<file path="config.mk">
export PLATFORM = asap7
export DESIGN_NAME = dp_sequencer_flat
export DESIGN_NICKNAME = d
export VERILOG_FILES = /design/src/rtl/dp_sequencer_if.sv /design/src/rtl/dp_sequencer.sv /design/src/flat_wrapper.sv
export SDC_FILE = /design/constraint.sdc
export NUM_CORES = 1
export LEC_CHECK = 0
export BUFFER_PORTS_ARGS = -buffer_cell BUFx2_ASAP7_75t_R
export CORE_AREA = 0.5 0.5 9.3 9.5
export CORNER = TC
export DETAILED_ROUTE_END_ITERATION = 6
export DIE_AREA = 0 0 9.8 10
export HOLD_SLACK_MARGIN = 6.0
export PLACE_DENSITY = 0.78
export SLEW_MARGIN = 15
export SYNTH_ARGS = -nofsm -noshare
export SYNTH_HDL_FRONTEND = slang
export SYNTH_SLANG_ARGS = --single-unit
</file>
<file path="constraint.sdc">
# times in ps, capacitances in fF
create_clock -name Clk -period 820 [get_ports Clk]
set_input_delay 123 -clock Clk [delete_from_list [all_inputs] [get_ports Clk]]
set_output_delay 123 -clock Clk [all_outputs]
set_load 1 [all_outputs]
</file>
<file path="src/rtl/dp_sequencer_if.sv">
// Control bundle between the instruction source/ALU and the dp_sequencer.
// The master side supplies the instruction and ALU flags. The slave side drives the datapath controls.
interface dp_sequencer_if;
  logic        START;
  logic [31:0] IR_IN;
  logic [3:0]  FLAGS_OUT;
  logic [19:0] RSLCT;
  logic [4:0]  OP;
  logic        S;
  logic        ALU_OUT;
  logic [3:0]  FLAGS;
  logic        LOAD;
  logic        LOADPC;
  logic        IR_CU;
  logic        BUSY;
  logic        DONE;
  logic        ILLEGAL;

  modport master (
    output START, IR_IN, FLAGS_OUT,
    input  RSLCT, OP, S, ALU_OUT, FLAGS, LOAD, LOADPC, IR_CU, BUSY, DONE, ILLEGAL
  );

  modport slave (
    input  START, IR_IN, FLAGS_OUT,
    output RSLCT, OP, S, ALU_OUT, FLAGS, LOAD, LOADPC, IR_CU, BUSY, DONE, ILLEGAL
  );
endinterface

</file>
<file path="src/rtl/dp_sequencer.sv">
// Multi-cycle sequencer for one ARM register-operand data-processing instruction.
// It holds the NZCV flags and evaluates the condition code for each instruction.
module dp_sequencer #(
  parameter logic [3:0] PC_REG = 4'd15
) (
  input  logic          Clk,
  input  logic          RESET,
  dp_sequencer_if.slave bus
);

  typedef enum logic [2:0] {
    ST_IDLE,
    ST_DECODE,
    ST_EXEC,
    ST_PCINC,
    ST_DONE
  } state_t;

  state_t      state;
  logic [31:0] ir;
  logic        illegal;
  logic        cond_pass;
  logic        is_test;
  logic        n_f, z_f, c_f, v_f;

  assign {n_f, z_f, c_f, v_f} = bus.FLAGS;

  // Selects and opcode come straight from the latched word. They are zero whenever the controller does not own the bus.
  assign bus.RSLCT = bus.IR_CU ? {4'h0, ir[11:8], ir[3:0], ir[19:16], ir[15:12]} : 20'h0;
  assign bus.OP    = bus.IR_CU ? {1'b0, ir[24:21]} : 5'h0;

  assign illegal = (ir[27:26] != 2'b00) | ir[25] | (ir[11:4] != 8'h00) | (ir[31:28] == 4'hF);
  assign is_test = (ir[24:21] == 4'b1000) | (ir[24:21] == 4'b1001) |
                   (ir[24:21] == 4'b1010) | (ir[24:21] == 4'b1011);

  always_comb begin
    cond_pass = 1'b0;
    case (ir[31:28])
      4'h0:    cond_pass = z_f;
      4'h1:    cond_pass = !z_f;
      4'h2:    cond_pass = c_f;
      4'h3:    cond_pass = !c_f;
      4'h4:    cond_pass = n_f;
      4'h5:    cond_pass = !n_f;
      4'h6:    cond_pass = v_f;
      4'h7:    cond_pass = !v_f;
      4'h8:    cond_pass = c_f && !z_f;
      4'h9:    cond_pass = !c_f || z_f;
      4'hA:    cond_pass = (n_f == v_f);
      4'hB:    cond_pass = (n_f != v_f);
      4'hC:    cond_pass = !z_f && (n_f == v_f);
      4'hD:    cond_pass = z_f || (n_f != v_f);
      4'hE:    cond_pass = 1'b1;
      default: cond_pass = 1'b0;
    endcase
  end

  // NOTE: every register here uses <=, so all decisions in one edge see the same pre-edge values.
  always_ff @(posedge Clk or negedge RESET) begin
    if (!RESET) begin
      // NOTE: a reset in the middle of an instruction clears every strobe at once. A partial write or PC load cannot follow.
      state       <= ST_IDLE;
      ir          <= 32'h0;
      bus.FLAGS   <= 4'h0;
      bus.S       <= 1'b0;
      bus.ALU_OUT <= 1'b0;
      bus.LOAD    <= 1'b0;
      bus.LOADPC  <= 1'b0;
      bus.IR_CU   <= 1'b0;
      bus.BUSY    <= 1'b0;
      bus.DONE    <= 1'b0;
      bus.ILLEGAL <= 1'b0;
    end else begin
      case (state)
        ST_IDLE: begin
          if (bus.START) begin
            ir        <= bus.IR_IN;
            bus.IR_CU <= 1'b1;
            bus.BUSY  <= 1'b1;
            state     <= ST_DECODE;
          end
        end
        ST_DECODE: begin
          if (illegal) begin
            bus.DONE    <= 1'b1;
            bus.ILLEGAL <= 1'b1;
            state       <= ST_DONE;
          end else if (!cond_pass) begin
            bus.LOADPC <= 1'b1;
            state      <= ST_PCINC;
          end else begin
            bus.ALU_OUT <= 1'b1;
            bus.S       <= ir[20];
            bus.LOAD    <= !is_test;
            state       <= ST_EXEC;
          end
        end
        ST_EXEC: begin
          if (ir[20]) bus.FLAGS <= bus.FLAGS_OUT;
          bus.ALU_OUT <= 1'b0;
          bus.S       <= 1'b0;
          bus.LOAD    <= 1'b0;
          // A write to the PC register replaces the sequential increment.
          bus.LOADPC  <= !(bus.LOAD && (ir[15:12] == PC_REG));
          state       <= ST_PCINC;
        end
        ST_PCINC: begin
          bus.LOADPC <= 1'b0;
          bus.DONE   <= 1'b1;
          state      <= ST_DONE;
        end
        ST_DONE: begin
          bus.DONE    <= 1'b0;
          bus.ILLEGAL <= 1'b0;
          bus.BUSY    <= 1'b0;
          bus.IR_CU   <= 1'b0;
          state       <= ST_IDLE;
        end
        default: state <= ST_IDLE;
      endcase
    end
  end

endmodule

</file>
<file path="src/flat_wrapper.sv">
// flat-port wrapper written by rule: the top's interface ports become plain ports
module dp_sequencer_flat 
#(
  parameter logic [3:0] PC_REG = 4'd15
)
  (Clk, RESET, bus_START, bus_IR_IN, bus_FLAGS_OUT, bus_RSLCT, bus_OP, bus_S, bus_ALU_OUT, bus_FLAGS, bus_LOAD, bus_LOADPC, bus_IR_CU, bus_BUSY, bus_DONE, bus_ILLEGAL);
  dp_sequencer_if bus_i ();
  input  logic Clk;
  input  logic RESET;
  input wire logic [$bits(bus_i.START)-1:0] bus_START;
  input wire logic [$bits(bus_i.IR_IN)-1:0] bus_IR_IN;
  input wire logic [$bits(bus_i.FLAGS_OUT)-1:0] bus_FLAGS_OUT;
  output wire logic [$bits(bus_i.RSLCT)-1:0] bus_RSLCT;
  output wire logic [$bits(bus_i.OP)-1:0] bus_OP;
  output wire logic [$bits(bus_i.S)-1:0] bus_S;
  output wire logic [$bits(bus_i.ALU_OUT)-1:0] bus_ALU_OUT;
  output wire logic [$bits(bus_i.FLAGS)-1:0] bus_FLAGS;
  output wire logic [$bits(bus_i.LOAD)-1:0] bus_LOAD;
  output wire logic [$bits(bus_i.LOADPC)-1:0] bus_LOADPC;
  output wire logic [$bits(bus_i.IR_CU)-1:0] bus_IR_CU;
  output wire logic [$bits(bus_i.BUSY)-1:0] bus_BUSY;
  output wire logic [$bits(bus_i.DONE)-1:0] bus_DONE;
  output wire logic [$bits(bus_i.ILLEGAL)-1:0] bus_ILLEGAL;
  assign bus_i.START = bus_START;
  assign bus_i.IR_IN = bus_IR_IN;
  assign bus_i.FLAGS_OUT = bus_FLAGS_OUT;
  assign bus_RSLCT = bus_i.RSLCT;
  assign bus_OP = bus_i.OP;
  assign bus_S = bus_i.S;
  assign bus_ALU_OUT = bus_i.ALU_OUT;
  assign bus_FLAGS = bus_i.FLAGS;
  assign bus_LOAD = bus_i.LOAD;
  assign bus_LOADPC = bus_i.LOADPC;
  assign bus_IR_CU = bus_i.IR_CU;
  assign bus_BUSY = bus_i.BUSY;
  assign bus_DONE = bus_i.DONE;
  assign bus_ILLEGAL = bus_i.ILLEGAL;
  dp_sequencer #(.PC_REG(PC_REG)) u_core (.Clk(Clk), .RESET(RESET), .bus(bus_i));
endmodule
</file>
==> Word-level counts from Yosys, hierarchy flattened <==
Cells that the tools add are included.
{ "totals": {"n_memories": 0, "rom_bits": 0, "output_inout_bits": 37, "latchBits": 0, "ram_bits": 0, "regBits": 46, "input_bits": 39} }
{ "op_classes": {"div_mod_pow": 0, "shifts": 0, "n_reduce_logical": 27, "muxes": 24, "n_bitwise": 6, "addsub": 0, "magnitude_cmp": 0, "mul": 0, "n_eq_ne": 31} }
{ "ops": {"columns": ["cell", "count"], "rows": [
  ["$eq 4x4->1 const B", 13],
  ["$eq 4x3->1 const B", 4],
  ["$mux 16", 1],
  ["$pmux 1 s15", 1],
  ["$pmux 3 s4", 1],
  ["$mux 1", 11],
  ["$pmux 1 s2", 5],
  ["$reduce_and 2->1", 5],
  ["$eq 4x2->1 const B", 2],
  ["$reduce_bool 2->1", 4],
  ["$reduce_bool 8->1", 1],
  ["$eq 3x2->1 const B", 2],
  ["$logic_not 1->1", 6],
  ["$mux 3", 2],
  ["$ne 2x2->1 const B", 3],
  ["$or 1x1->1", 6],
  ["$pmux 1 s3", 2],
  ["$reduce_and 3->1", 2],
  ["$reduce_bool 3->1", 2],
  ["$eq 4x1->1 const B", 1],
  ["$logic_not 4->1", 1],
  ["$mux 4", 1],
  ["$ne 2x1->1 const B", 2],
  ["$eq 3x1->1 const B", 1],
  ["6 further kinds", 9]
]} }

==> Depth between registers and ports, before layout <==
Gate-level depths: netlist of the first run.
{ "depth": {"word_depth": 8, "ltp_mapped": 8} }

==> Worst setup path before layout of the first run <==
Ideal clock, no wire load.
{ "synth_path": {"path_type": "register to register", "startpoint": "register, netlist name u_core.bus.FLAGS[3]", "endpoint": "register, netlist name u_core.bus.S", "arrival_ps": 278.9, "n_path_buf": 0, "period_less_slack_ps": 300.2, "required_time_ps": 798.7, "path_slack_ps": 519.8, "stages_incl_launch_ff": 8, "setup_time_ps": 21.3, "path_cell_list": "DFFASRHQNx1 > XOR2x2 > OR4x1 > AO32x1 > OA21x2 > XOR2x2 > AND4x1 > AO221x1"} }
{ "synth_via": {"elab_chain_len": 5, "elab_cells_between_ends": 8, "classes_between": "eq/ne (3); mux (1); reduce/logical (4)"} }
{ "synth_rtl": {"columns": ["item", "line", "source"], "rows": [
  ["$ne 1x1->1 or $eq 1x1->1 (tied branches)", null, null],
  ["$logic_or 1x1->1 or $logic_and 1x1->1 (tied branches)", "dp_sequencer.sv:52, dp_sequencer.sv:51", null],
  ["$pmux 1 s15 (*)", "dp_sequencer.sv:38", "case (ir[31:28])"],
  ["$ne 2x1->1 (no source line) (*)", null, null],
  ["$reduce_and 3->1 (no source line) (*)", null, null]
]} }
Every way passes the cells marked *; elsewhere a longest branch is shown, timed or not.
A chain may end at the register's enable or synchronous reset.

==> results.json, run 1 <==
{
  "insertion_delay_ps": 55,
  "crit_path_end": "bus_BUSY",
  "fin_crit_ps": 413,
  "synth_async_sr_flop_share_pct": 100,
  "rows": 33,
  "clk_pin_slew_ps": 40,
  "vias_per_cell": 5.77,
  "wl_m2_um": 221,
  "cap_violations": 0,
  "tritoncts": "done",
  "reg2reg_depth": 5,
  "finalSetupViolCount": 0,
  "globalplace.congestion": 0.534,
  "cellLeakagePower_nw": 26.2,
  "timing.hold.ws_ps": 69.4,
  "grt.overflow.total": 0,
  "slew_headroom_pct": 26.7,
  "ctsResizeCount": 0,
  "h-tree-depth": 2,
  "cts_buffers": 5,
  "first_global_vias": 2269,
  "syn2layout_area_growth_pct": 25.3,
  "cts_setup_buffers": 0,
  "fin_tns_setup_ps": 0,
  "synth_top_area_share_pct": 51.3,
  "timing.rr.end": "u_core.ir[28]$_DFFE_PN0P_",
  "hold_buffers": 0,
  "yosys_most_used_dff": "DFFASRHQNx1",
  "fin_worst_skew_ps": 5.96,
  "cp_max_fo": 21,
  "hold_path_class": "register to register",
  "ys_types": 28,
  "worst-path-buf-inv": 2,
  "syn_inst": 235,
  "layout_setup_ws_ps": 407,
  "placement.io_buffers": 70,
  "grt_max_degree": 65,
  "core-area_um2": 77.9,
  "cp.depth": 2,
  "routed_wl_um": 590,
  "diodes": 0,
  "instances_no_fill": 409,
  "max_freq_mhz": 2420,
  "antenna_left": 0,
  "r2r-start": "u_core.state[0]$_DFFE_PN0P_",
  "period_share_pct": 50.4,
  "cp.required_ps": 697,
  "m4_length_um": 47,
  "grt_first_pass_wirelength_um": 967,
  "irDropWorstVdd_mv": 1.36,
  "drt-initial-drc-count": 87,
  "arrival_ps": 290,
  "final_cell_mix": "BUFx2 (76), NOR2x1 (53), DFFASRHQNx1 (46), TIEHIx1 (46), AO21x1 (38)",
  "synth_area_um2": 34.0,
  "start_util_pct": 43.6,
  "cp_top_family": "flip-flops",
  "path_cells": "INVx1 > BUFx2",
  "wl_m3_um": 300,
  "post_drt_wl_per_cell_um": 1.44,
  "yosysWarningCount": 1,
  "synth_seq_cells": 46,
  "p_per_area_mw_per_mm2": 7710,
  "drive_above_1_share_pct": 30.9,
  "gr-usage-all-layers_pct": 7.67,
  "cts-root-buf": "BUFx2",
  "die_w_um": 9.80,
  "num_vias": 2358,
  "rrSetupSlack_ps": 491,
  "pre_cts_ws_ps": 467,
  "hold_viol": 0,
  "startpoint": "u_core.bus.IR_CU$_DFFE_PN0P_",
  "die_area_um2": 98.0,
  "place_inst": 401,
  "rsz0062_at_grt": "false",
  "die_h_um": 10,
  "io_pins": 76,
  "end_kind": "output port",
  "worstSetupStartpointType": "register",
  "setup.worst_path.class": "register to output port",
  "run_status": "finished clean",
  "cts.sinks": 46,
  "max_slew.worst_pin.slew_ps": 235,
  "slowest_delay_ps": 163,
  "final_common_cell": "BUFx2",
  "drc": 0,
  "final_max_slew_viol_count": 0,
  "synthTopCellsByArea": "DFFASRHQNx1 (51%), NOR2x1 (14%), AO21x1 (9.8%)",
  "slowest_stage": "DFFASRHQNx1",
  "avgSynthCellArea_um2": 0.145,
  "synth_top_area_cell": "DFFASRHQNx1",
  "ys_seq_area_share_pct": 51.3,
  "finalNetCount": 381,
  "clockBufferDepth": 2,
  "hpwl_um": 438,
  "first_pass_iters": 4
}
[worst min-delay path: cells and delay by family (launching register included)]
family          cells  cell delay (ps)
buf+inv             1               11
compound gates      1               23
flops               1               58
[Yosys cell counts, drive strengths merged (2+ instances only)]
library cell,number
NOR2,53
DFFASRHQN,46
AO21,38
INV,21
BUF,20
OA21,11
NAND2,9
AND2,5
AND3,5
OA211,5
OAI21,3
AND4,2
AND5,2
AO32,2
OR4,2
XOR2,2
[registers in the layout (all words and copies together), names as in the netlist]
register / flops
u_core.ir: 32
u_core.bus.DONE: 1
u_core.bus.S: 1
u_core.bus.LOAD: 1
u_core.state: 3
u_core.bus.LOADPC: 1
u_core.bus.FLAGS: 4
u_core.bus.ILLEGAL: 1
u_core.bus.ALU_OUT: 1
u_core.bus.IR_CU: 1
[cell type report]
cell class	instances	area, µm²
Fill cell	449	35.3
Sequential cell	46	17.4
Multi-Input combinational cell	146	14.1
Timing Repair Buffer	71	5.19
Tie cell	51	2.23
Tap cell	66	1.92
Inverter	21	0.933
Clock buffer	8	0.816
[report_power, final]
part	internal [mW]	total, mW	switching (mW)
Combinational	0.0804	0.146	0.0655
Sequential	0.107	0.145	0.0389
Clock	0.0166	0.0370	0.0204
[per-stage QoR]
step	util (%)	power (mW)	cell area [µm²]
6_report	54.7	0.328	42.6
5_1_grt	54.7	0.342	42.6
4_1_cts	54.7	0.331	42.6
3_5_place_dp	53.6	0.295	41.8
3_3_place_gp	53.6	0.292	41.8
2_1_floorplan	-	0.260	36.1
[routing by layer]
layer	share of wire, %	track usage, %	up-vias
M5	3.4	2.36	0
M2	37	15.8	1265
M3	51	16.1	123
M6	0	0	0
M1	-	-	926
M4	8.0	3.09	44
M7	0	0	-
[cell families (layout without fill, tap and decap cells)]
group	count (synthesis)	in the layout	synth area share [%]
AND/OR/NAND/NOR	80	80	21.5
AO/OA/AOI/OAI	64	64	18.9
flip-flops	46	46	51.3
buffers and inverters	41	100	7.08
other	2	51	0.257
XOR/XNOR	2	2	0.943
[worst min-delay path by stage]
stage                              startpoint                        endpoint  slack (ps)  depth (start not counted)
2_1_floorplan  u_core.bus.ILLEGAL$_DFFE_PN0P_  u_core.bus.ILLEGAL$_DFFE_PN0P_          72                          2
3_3_place_gp   u_core.bus.ALU_OUT$_DFFE_PN0P_  u_core.bus.ALU_OUT$_DFFE_PN0P_          73                          2
3_5_place_dp   u_core.bus.ALU_OUT$_DFFE_PN0P_  u_core.bus.ALU_OUT$_DFFE_PN0P_          73                          2
4_1_cts        u_core.bus.ALU_OUT$_DFFE_PN0P_  u_core.bus.ALU_OUT$_DFFE_PN0P_          70                          2
5_1_grt        u_core.bus.ALU_OUT$_DFFE_PN0P_  u_core.bus.ALU_OUT$_DFFE_PN0P_          73                          2
6_report       u_core.bus.ALU_OUT$_DFFE_PN0P_  u_core.bus.ALU_OUT$_DFFE_PN0P_          69                          2
Note: power is estimated with default switching activity, not from simulation.
==> run 2, diff against run 1 <==
- PLACE_DENSITY: 0.78 -> 0.8
- clock period: 820 -> 370 ps (I/O delays scaled with it)
==> run 2 against run 1 <==
Compared with the run above:
- global-route usage grew 0.086 points
- routed wire length rose by 3.6%
- sequential cell count is the same
- highest routed layer unchanged
- utilization increased by 1.1 points
- clock-buffer cell count is 2 lower
- largest power group unchanged
==> results.json, run 2 (synthesis gave the netlist of run 1 again) <==
{
  "clockBufferDepth": 2,
  "io_pins": 76,
  "post_drt_wl_per_cell_um": 1.45,
  "irDropWorstVdd_mv": 3.17,
  "syn2layout_area_growth_pct": 27.9,
  "holdPathEnd": "u_core.ir[19]$_DFFE_PN0P_",
  "h-tree-depth": 2,
  "final_max_slew_viol_count": 0,
  "r2r-start": "u_core.bus.FLAGS[3]$_DFFE_PN0P_",
  "fin_crit_ps": 316,
  "rrSetupSlack_ps": 54,
  "top_regs": "u_core.ir: 32 flops, u_core.bus.FLAGS: 4 flops, u_core.state: 3 flops",
  "vias_per_cell": 5.91,
  "start_util_pct": 43.6,
  "power_mw": 0.727,
  "clk_pin_slew_ps": 45,
  "die_area_um2": 98.0,
  "finalNetCount": 393,
  "fill_cells": 444,
  "worstSetupStartpointType": "register",
  "wl_m3_um": 299,
  "gr-usage-all-layers_pct": 7.76,
  "routed_wl_um": 611,
  "hold_buffers": 0,
  "final_common_cell": "BUFx2",
  "rsz0062_at_grt": "false",
  "period_share_pct": 85.3,
  "largest_register_ffs": 32,
  "hold_path_class": "input pin to register",
  "antenna_left": 0,
  "hp-start": "bus_IR_IN[19]",
  "drt-initial-drc-count": 23,
  "cp.required_ps": 409,
  "grt.overflow.total": 0,
  "cts_buffers": 5,
  "slowest_delay_ps": 79,
  "rows": 33,
  "setup.worst_path.class": "register to register",
  "cap_violations": 0,
  "diodes": 0,
  "max_slew.worst_pin.slew_ps": 200,
  "grt_max_degree": 51,
  "drive_above_1_share_pct": 33.2,
  "fin_worst_skew_ps": 6.52,
  "globalplace.congestion": 0.587,
  "largest_register": "u_core.ir",
  "cts_setup_buffers": 0,
  "hpwl_um": 454,
  "hold_viol": 0,
  "core-area_um2": 77.9,
  "min_path_cells": 2,
  "cts.sinks": 46,
  "max_freq_mhz": 3170,
  "timing.rr.end": "u_core.bus.LOAD$_DFFE_PN0P_",
  "p_per_area_mw_per_mm2": 16700,
  "run_status": "finished clean",
  "die_h_um": 10,
  "drc": 0,
  "placement.io_buffers": 70,
  "tritoncts": "done",
  "cts-root-buf": "BUFx2",
  "finalSetupViolCount": 0,
  "cellLeakagePower_nw": 27.1,
  "slew_headroom_pct": 37.5,
  "highest_layer": "M5",
  "first_pass_iters": 3,
  "die_w_um": 9.80,
  "m4_length_um": 62,
  "insertion_delay_ps": 57,
  "cp_top_family": "compound AO/OA/AOI/OAI gates",
  "fin_tns_setup_ps": 0,
  "slowest_stage": "DFFASRHQNx1",
  "end_kind": "register",
  "reg2reg_depth": 7,
  "grt_first_pass_wirelength_um": 984,
  "wl_m2_um": 224,
  "arrival_ps": 355,
  "first_global_vias": 2274,
  "ctsResizeCount": 0,
  "cp_max_fo": 6,
  "final_cell_mix": "BUFx2 (86), NOR2x1 (53), DFFASRHQNx1 (46), TIEHIx1 (46), AO21x1 (38)",
  "worst-path-buf-inv": 0,
  "path_cells": "XOR2x2 > OR4x1 > AO32x1 > OA21x2 > XOR2x2 > AO22x1 > AO32x1",
  "num_vias": 2488
}
run 2: cell count changes in the layout (fill, tap and decap cells not counted), sizes merged:
cell	previous run	this run
BUF	79	89
INV	21	23
run 2: metal layers:
layer | vias to the layer above | track usage, %
M2 | 1333 | 17.3
M7 | - | 0
M1 | 950 | -
M4 | 43 | 3.01
M6 | 0 | 0
M3 | 162 | 15.2
M5 | 0 | 2.62
run 2: metrics by stage:
step	instance area [µm²]	utilization, %	std cells	hold WS, ps	worst slack [ps]
final	43.5	55.8	421	9.22	54.4
after global routing	43.5	55.8	421	6.00	50.9
after CTS	42.7	54.8	410	7.65	56.7
after detailed placement	41.9	53.8	402	74.3	59.5
after global placement	41.9	53.8	402	73.0	66.2
after floorplan	36.1	-	284	34.3	69.8
run 2: final cells by class:
type / count / area (µm²) / area share, %
tap: 66 / 1.92 / 4.43
clock buffer: 6 / 0.569 / 1.31
inverter: 21 / 0.933 / 2.15
sequential: 46 / 17.4 / 40.1
clock inverter: 2 / 0.190 / 0.436
multi-input combinational: 146 / 14.1 / 32.4
tie: 51 / 2.23 / 5.13
timing repair buffer: 83 / 6.14 / 14.1
run 2: power breakdown:
group | internal [mW] | leakage [nW] | total, mW | switching, mW
Clock | 0.0283 | 0.878 | 0.0783 | 0.0500
Combinational | 0.179 | 18.5 | 0.341 | 0.162
Sequential | 0.236 | 7.72 | 0.308 | 0.0720
Total | 0.443 | 27.1 | 0.727 | 0.283
run 2: worst max-delay path by stage:
stage	startpoint	to	slack [ps]	cells after the start
4_1_cts	u_core.bus.FLAGS[3]$_DFFE_PN0P_	u_core.bus.LOAD$_DFFE_PN0P_	57	7
6_report	u_core.bus.FLAGS[3]$_DFFE_PN0P_	u_core.bus.LOAD$_DFFE_PN0P_	54	7
2_1_floorplan	u_core.bus.FLAGS[3]$_DFFE_PN0P_	u_core.bus.S$_DFFE_PN0P_	70	7
5_1_grt	u_core.bus.FLAGS[3]$_DFFE_PN0P_	u_core.bus.S$_DFFE_PN0P_	51	7
3_3_place_gp	u_core.bus.FLAGS[3]$_DFFE_PN0P_	u_core.bus.S$_DFFE_PN0P_	66	7
3_5_place_dp	u_core.bus.FLAGS[3]$_DFFE_PN0P_	u_core.bus.S$_DFFE_PN0P_	60	7
==> run 3, diff against run 2 <==
- ABC_AREA: default -> 1
- CORE_AREA: 0.5 0.5 9.3 9.5 -> 0.5 0.5 9.9 10.1
- DIE_AREA: 0 0 9.8 10 -> 0 0 10.4 10.6
- PLACE_DENSITY: 0.8 -> 0.79
==> run 3 against run 2 <==
Compared with the run above:
- register-to-register slack better by 11 ps
- synthesized area up 14%
- global-route usage up 0.60 points
- utilization down 1.6 points
- final cell count up 12%
- critical path depth down 4
- clock power up 5.2%
- clock-buffer cell count up 2
- clock skew down 0.91 ps
- largest cell class is now multi-input gates
- largest power group unchanged
==> results.json, run 3 <==
{
  "top_regs": "u_core.ir: 32 flops, u_core.bus.FLAGS: 4 flops, u_core.state: 3 flops",
  "synth_common_cells": "NOR2x1 (56), DFFASRHQNx1 (46), INVx1 (34)",
  "wl_m2_um": 256,
  "synth_compound_area_share_pct": 15.9,
  "layout_setup_ws_ps": 56.4,
  "cts_buffers": 5,
  "gr-usage-all-layers_pct": 8.35,
  "die_w_um": 10.4,
  "slowest_delay_ps": 95,
  "yosys.area_share.simple_pct": 29.3,
  "p_switching_mw": 0.358,
  "start_util_pct": 44.0,
  "yosysWarningCount": 1,
  "avgSynthCellArea_um2": 0.133,
  "worstSetupStartpointType": "register",
  "num_vias": 2728,
  "drive_above_1_share_pct": 26.8,
  "rsz0062_at_grt": "false",
  "post_drt_wl_per_cell_um": 1.50,
  "pre_cts_ws_ps": 68.1,
  "power.internal_mw": 0.468,
  "clock_power_share_pct": 10.0,
  "die_area_um2": 110,
  "run_status": "finished clean",
  "wl_m3_um": 354,
  "first_pass_iters": 4,
  "cap_violations": 0,
  "m4_length_um": 74,
  "cp.required_ps": 315,
  "drt-initial-drc-count": 43,
  "routed_wl_um": 709,
  "cp_top_family": "buffers and inverters",
  "fin_tns_setup_ps": 0,
  "arrival_ps": 258,
  "rows": 35,
  "core-area_um2": 88.3,
  "tritoncts": "done",
  "cts-root-buf": "BUFx2",
  "globalplace.congestion": 0.582,
  "first_global_vias": 2735,
  "hold_buffers": 0,
  "placement.io_buffers": 70,
  "cts.sinks": 46,
  "largest_register": "u_core.ir",
  "vias_per_cell": 5.77,
  "final_cell_mix": "BUFx2 (76), NOR2x1 (56), DFFASRHQNx1 (46), TIEHIx1 (46), INVx1 (34)",
  "power_frac_seq_pct": 37.7,
  "grt_max_degree": 47,
  "grt.overflow.total": 0,
  "yosys_most_used_dff": "DFFASRHQNx1",
  "synth_async_sr_flop_share_pct": 100,
  "worst-path-buf-inv": 3,
  "irDropWorstVdd_mv": 3.80,
  "hold_viol": 0,
  "insertion_delay_ps": 56,
  "cp_max_fo": 16,
  "synth_top_area_cell": "DFFASRHQNx1",
  "synth_area_um2": 38.8,
  "path_cells": "BUFx3 > INVx1 > BUFx2",
  "synthTopCellsByArea": "DFFASRHQNx1 (45%), NOR2x1 (13%), AO21x1 (7.4%)",
  "syn2layout_area_growth_pct": 23.2,
  "h-tree-depth": 2,
  "largest_register_ffs": 32,
  "rrSetupSlack_ps": 66,
  "hpwl_um": 566,
  "ys_types": 32,
  "ys_seq_area_share_pct": 44.9,
  "cts_setup_buffers": 0,
  "yosysMostFrequentCell": "NOR2x1",
  "ctsResizeCount": 0,
  "period_share_pct": 84.8,
  "setup.worst_path.class": "register to output port",
  "max_slew.worst_pin.slew_ps": 199,
  "max_freq_mhz": 3190,
  "fin_worst_skew_ps": 5.61,
  "p_sw_share_pct": 43.3,
  "p_per_area_mw_per_mm2": 17300,
  "clockBufferDepth": 2,
  "hold_path_class": "input pin to register",
  "p_comb_share_pct": 52.3,
  "synth_comb_area_leader": "simple AND/OR/NAND/NOR gates",
  "slowest_stage": "DFFASRHQNx1",
  "fin_crit_ps": 314,
  "finalNetCount": 441,
  "antenna_left": 0,
  "io_pins": 76,
  "cellLeakagePower_nw": 31.1,
  "synth_fa_ha_area_share_pct": 0,
  "syn_inst": 291,
  "synth_seq_cells": 46,
  "synth_xor_area_share_pct": 0.864,
  "drc": 0,
  "die_h_um": 10.6,
  "finalSetupViolCount": 0,
  "grt_first_pass_wirelength_mm": 1.20,
  "diodes": 0,
  "postLayoutCellArea_um2": 47.8,
  "fill_cells": 499,
  "synth_top_area_share_pct": 44.9,
  "end_kind": "output port",
  "clk_pin_slew_ps": 41,
  "final_max_slew_viol_count": 0,
  "place_area_um2": 47.0,
  "final_common_cell": "BUFx2",
  "slew_headroom_pct": 37.9
}
-- run 3: cell count changes after synthesis, moves of 5 or more --
cell / previous run / this run
AND3x1: 5 / 14
AO21x1: 38 / 33
AOI21x1: 0 / 12
BUFx2: 19 / 13
INVx1: 20 / 34
NAND2x1: 9 / 29
OAI21x1: 3 / 8
-- run 3: final cells by class --
type	instances	area, µm²	share of cell area [%]
Inverter	40	1.87	3.90
Timing Repair Buffer	74	5.57	11.6
Multi-Input combinational cell	184	17.9	37.3
Clock buffer	8	0.816	1.71
Tie cell	51	2.23	4.66
Tap cell	70	2.04	4.27
Sequential cell	46	17.4	36.5
-- run 3: worst paths after layout --
kind                                               start  cells past startpoint                            end
setup / recovery            u_core.bus.IR_CU$_DFFE_PN0P_                      3                       bus_BUSY
hold / removal                             bus_IR_IN[16]                      2      u_core.ir[16]$_DFFE_PN0P_
hold reg to reg            u_core.bus.LOADPC$_DFFE_PN0P_                      1  u_core.bus.LOADPC$_DFFE_PN0P_
min in group asynchronous                          RESET                      1       u_core.ir[0]$_DFFE_PN0P_
max in group asynchronous                          RESET                      1      u_core.ir[31]$_DFFE_PN0P_
setup reg to reg               u_core.ir[28]$_DFFE_PN0P_                      6    u_core.state[0]$_DFFE_PN0P_
-- run 3: power groups by stage --
stage               Sequential (mW)  Combinational (mW)  Clock, mW
floorplan                     0.297               0.367          0
global placement              0.316               0.427          0
detailed placement            0.316               0.433          0
CTS                           0.311               0.434     0.0830
global route                  0.317               0.457     0.0876
finish                        0.311               0.432     0.0824
-- run 3: routing by layer --
metal	track usage, %	share of wire (%)
M2	18.5	36
M5	2.04	3.2
M4	3.60	10
M3	16.8	50
M7	0	0
M6	0	0
-- run 3: metrics by stage --
| stage | hold WS, ps | total power, mW | util [%] | instances |
|---|---|---|---|---|
| after floorplan | 34.3 | 0.664 | - | 340 |
| after global placement | 59.0 | 0.743 | 53.2 | 465 |
| after detailed placement | 59.2 | 0.749 | 53.2 | 465 |
| after CTS | 11.6 | 0.828 | 54.2 | 473 |
| after global routing | 7.34 | 0.861 | 54.2 | 473 |
| final | 11.3 | 0.826 | 54.2 | 473 |
-- run 3: logic make-up (layout without fill, tap and decap cells) --
kind of cell | after synthesis | after routing
AOI/OAI and AO/OA | 62 | 62
xor gates and xnor gates | 2 | 2
buffers and inverters | 59 | 122
DFF | 46 | 46
other | 2 | 51
and+or+nand+nor | 120 | 120
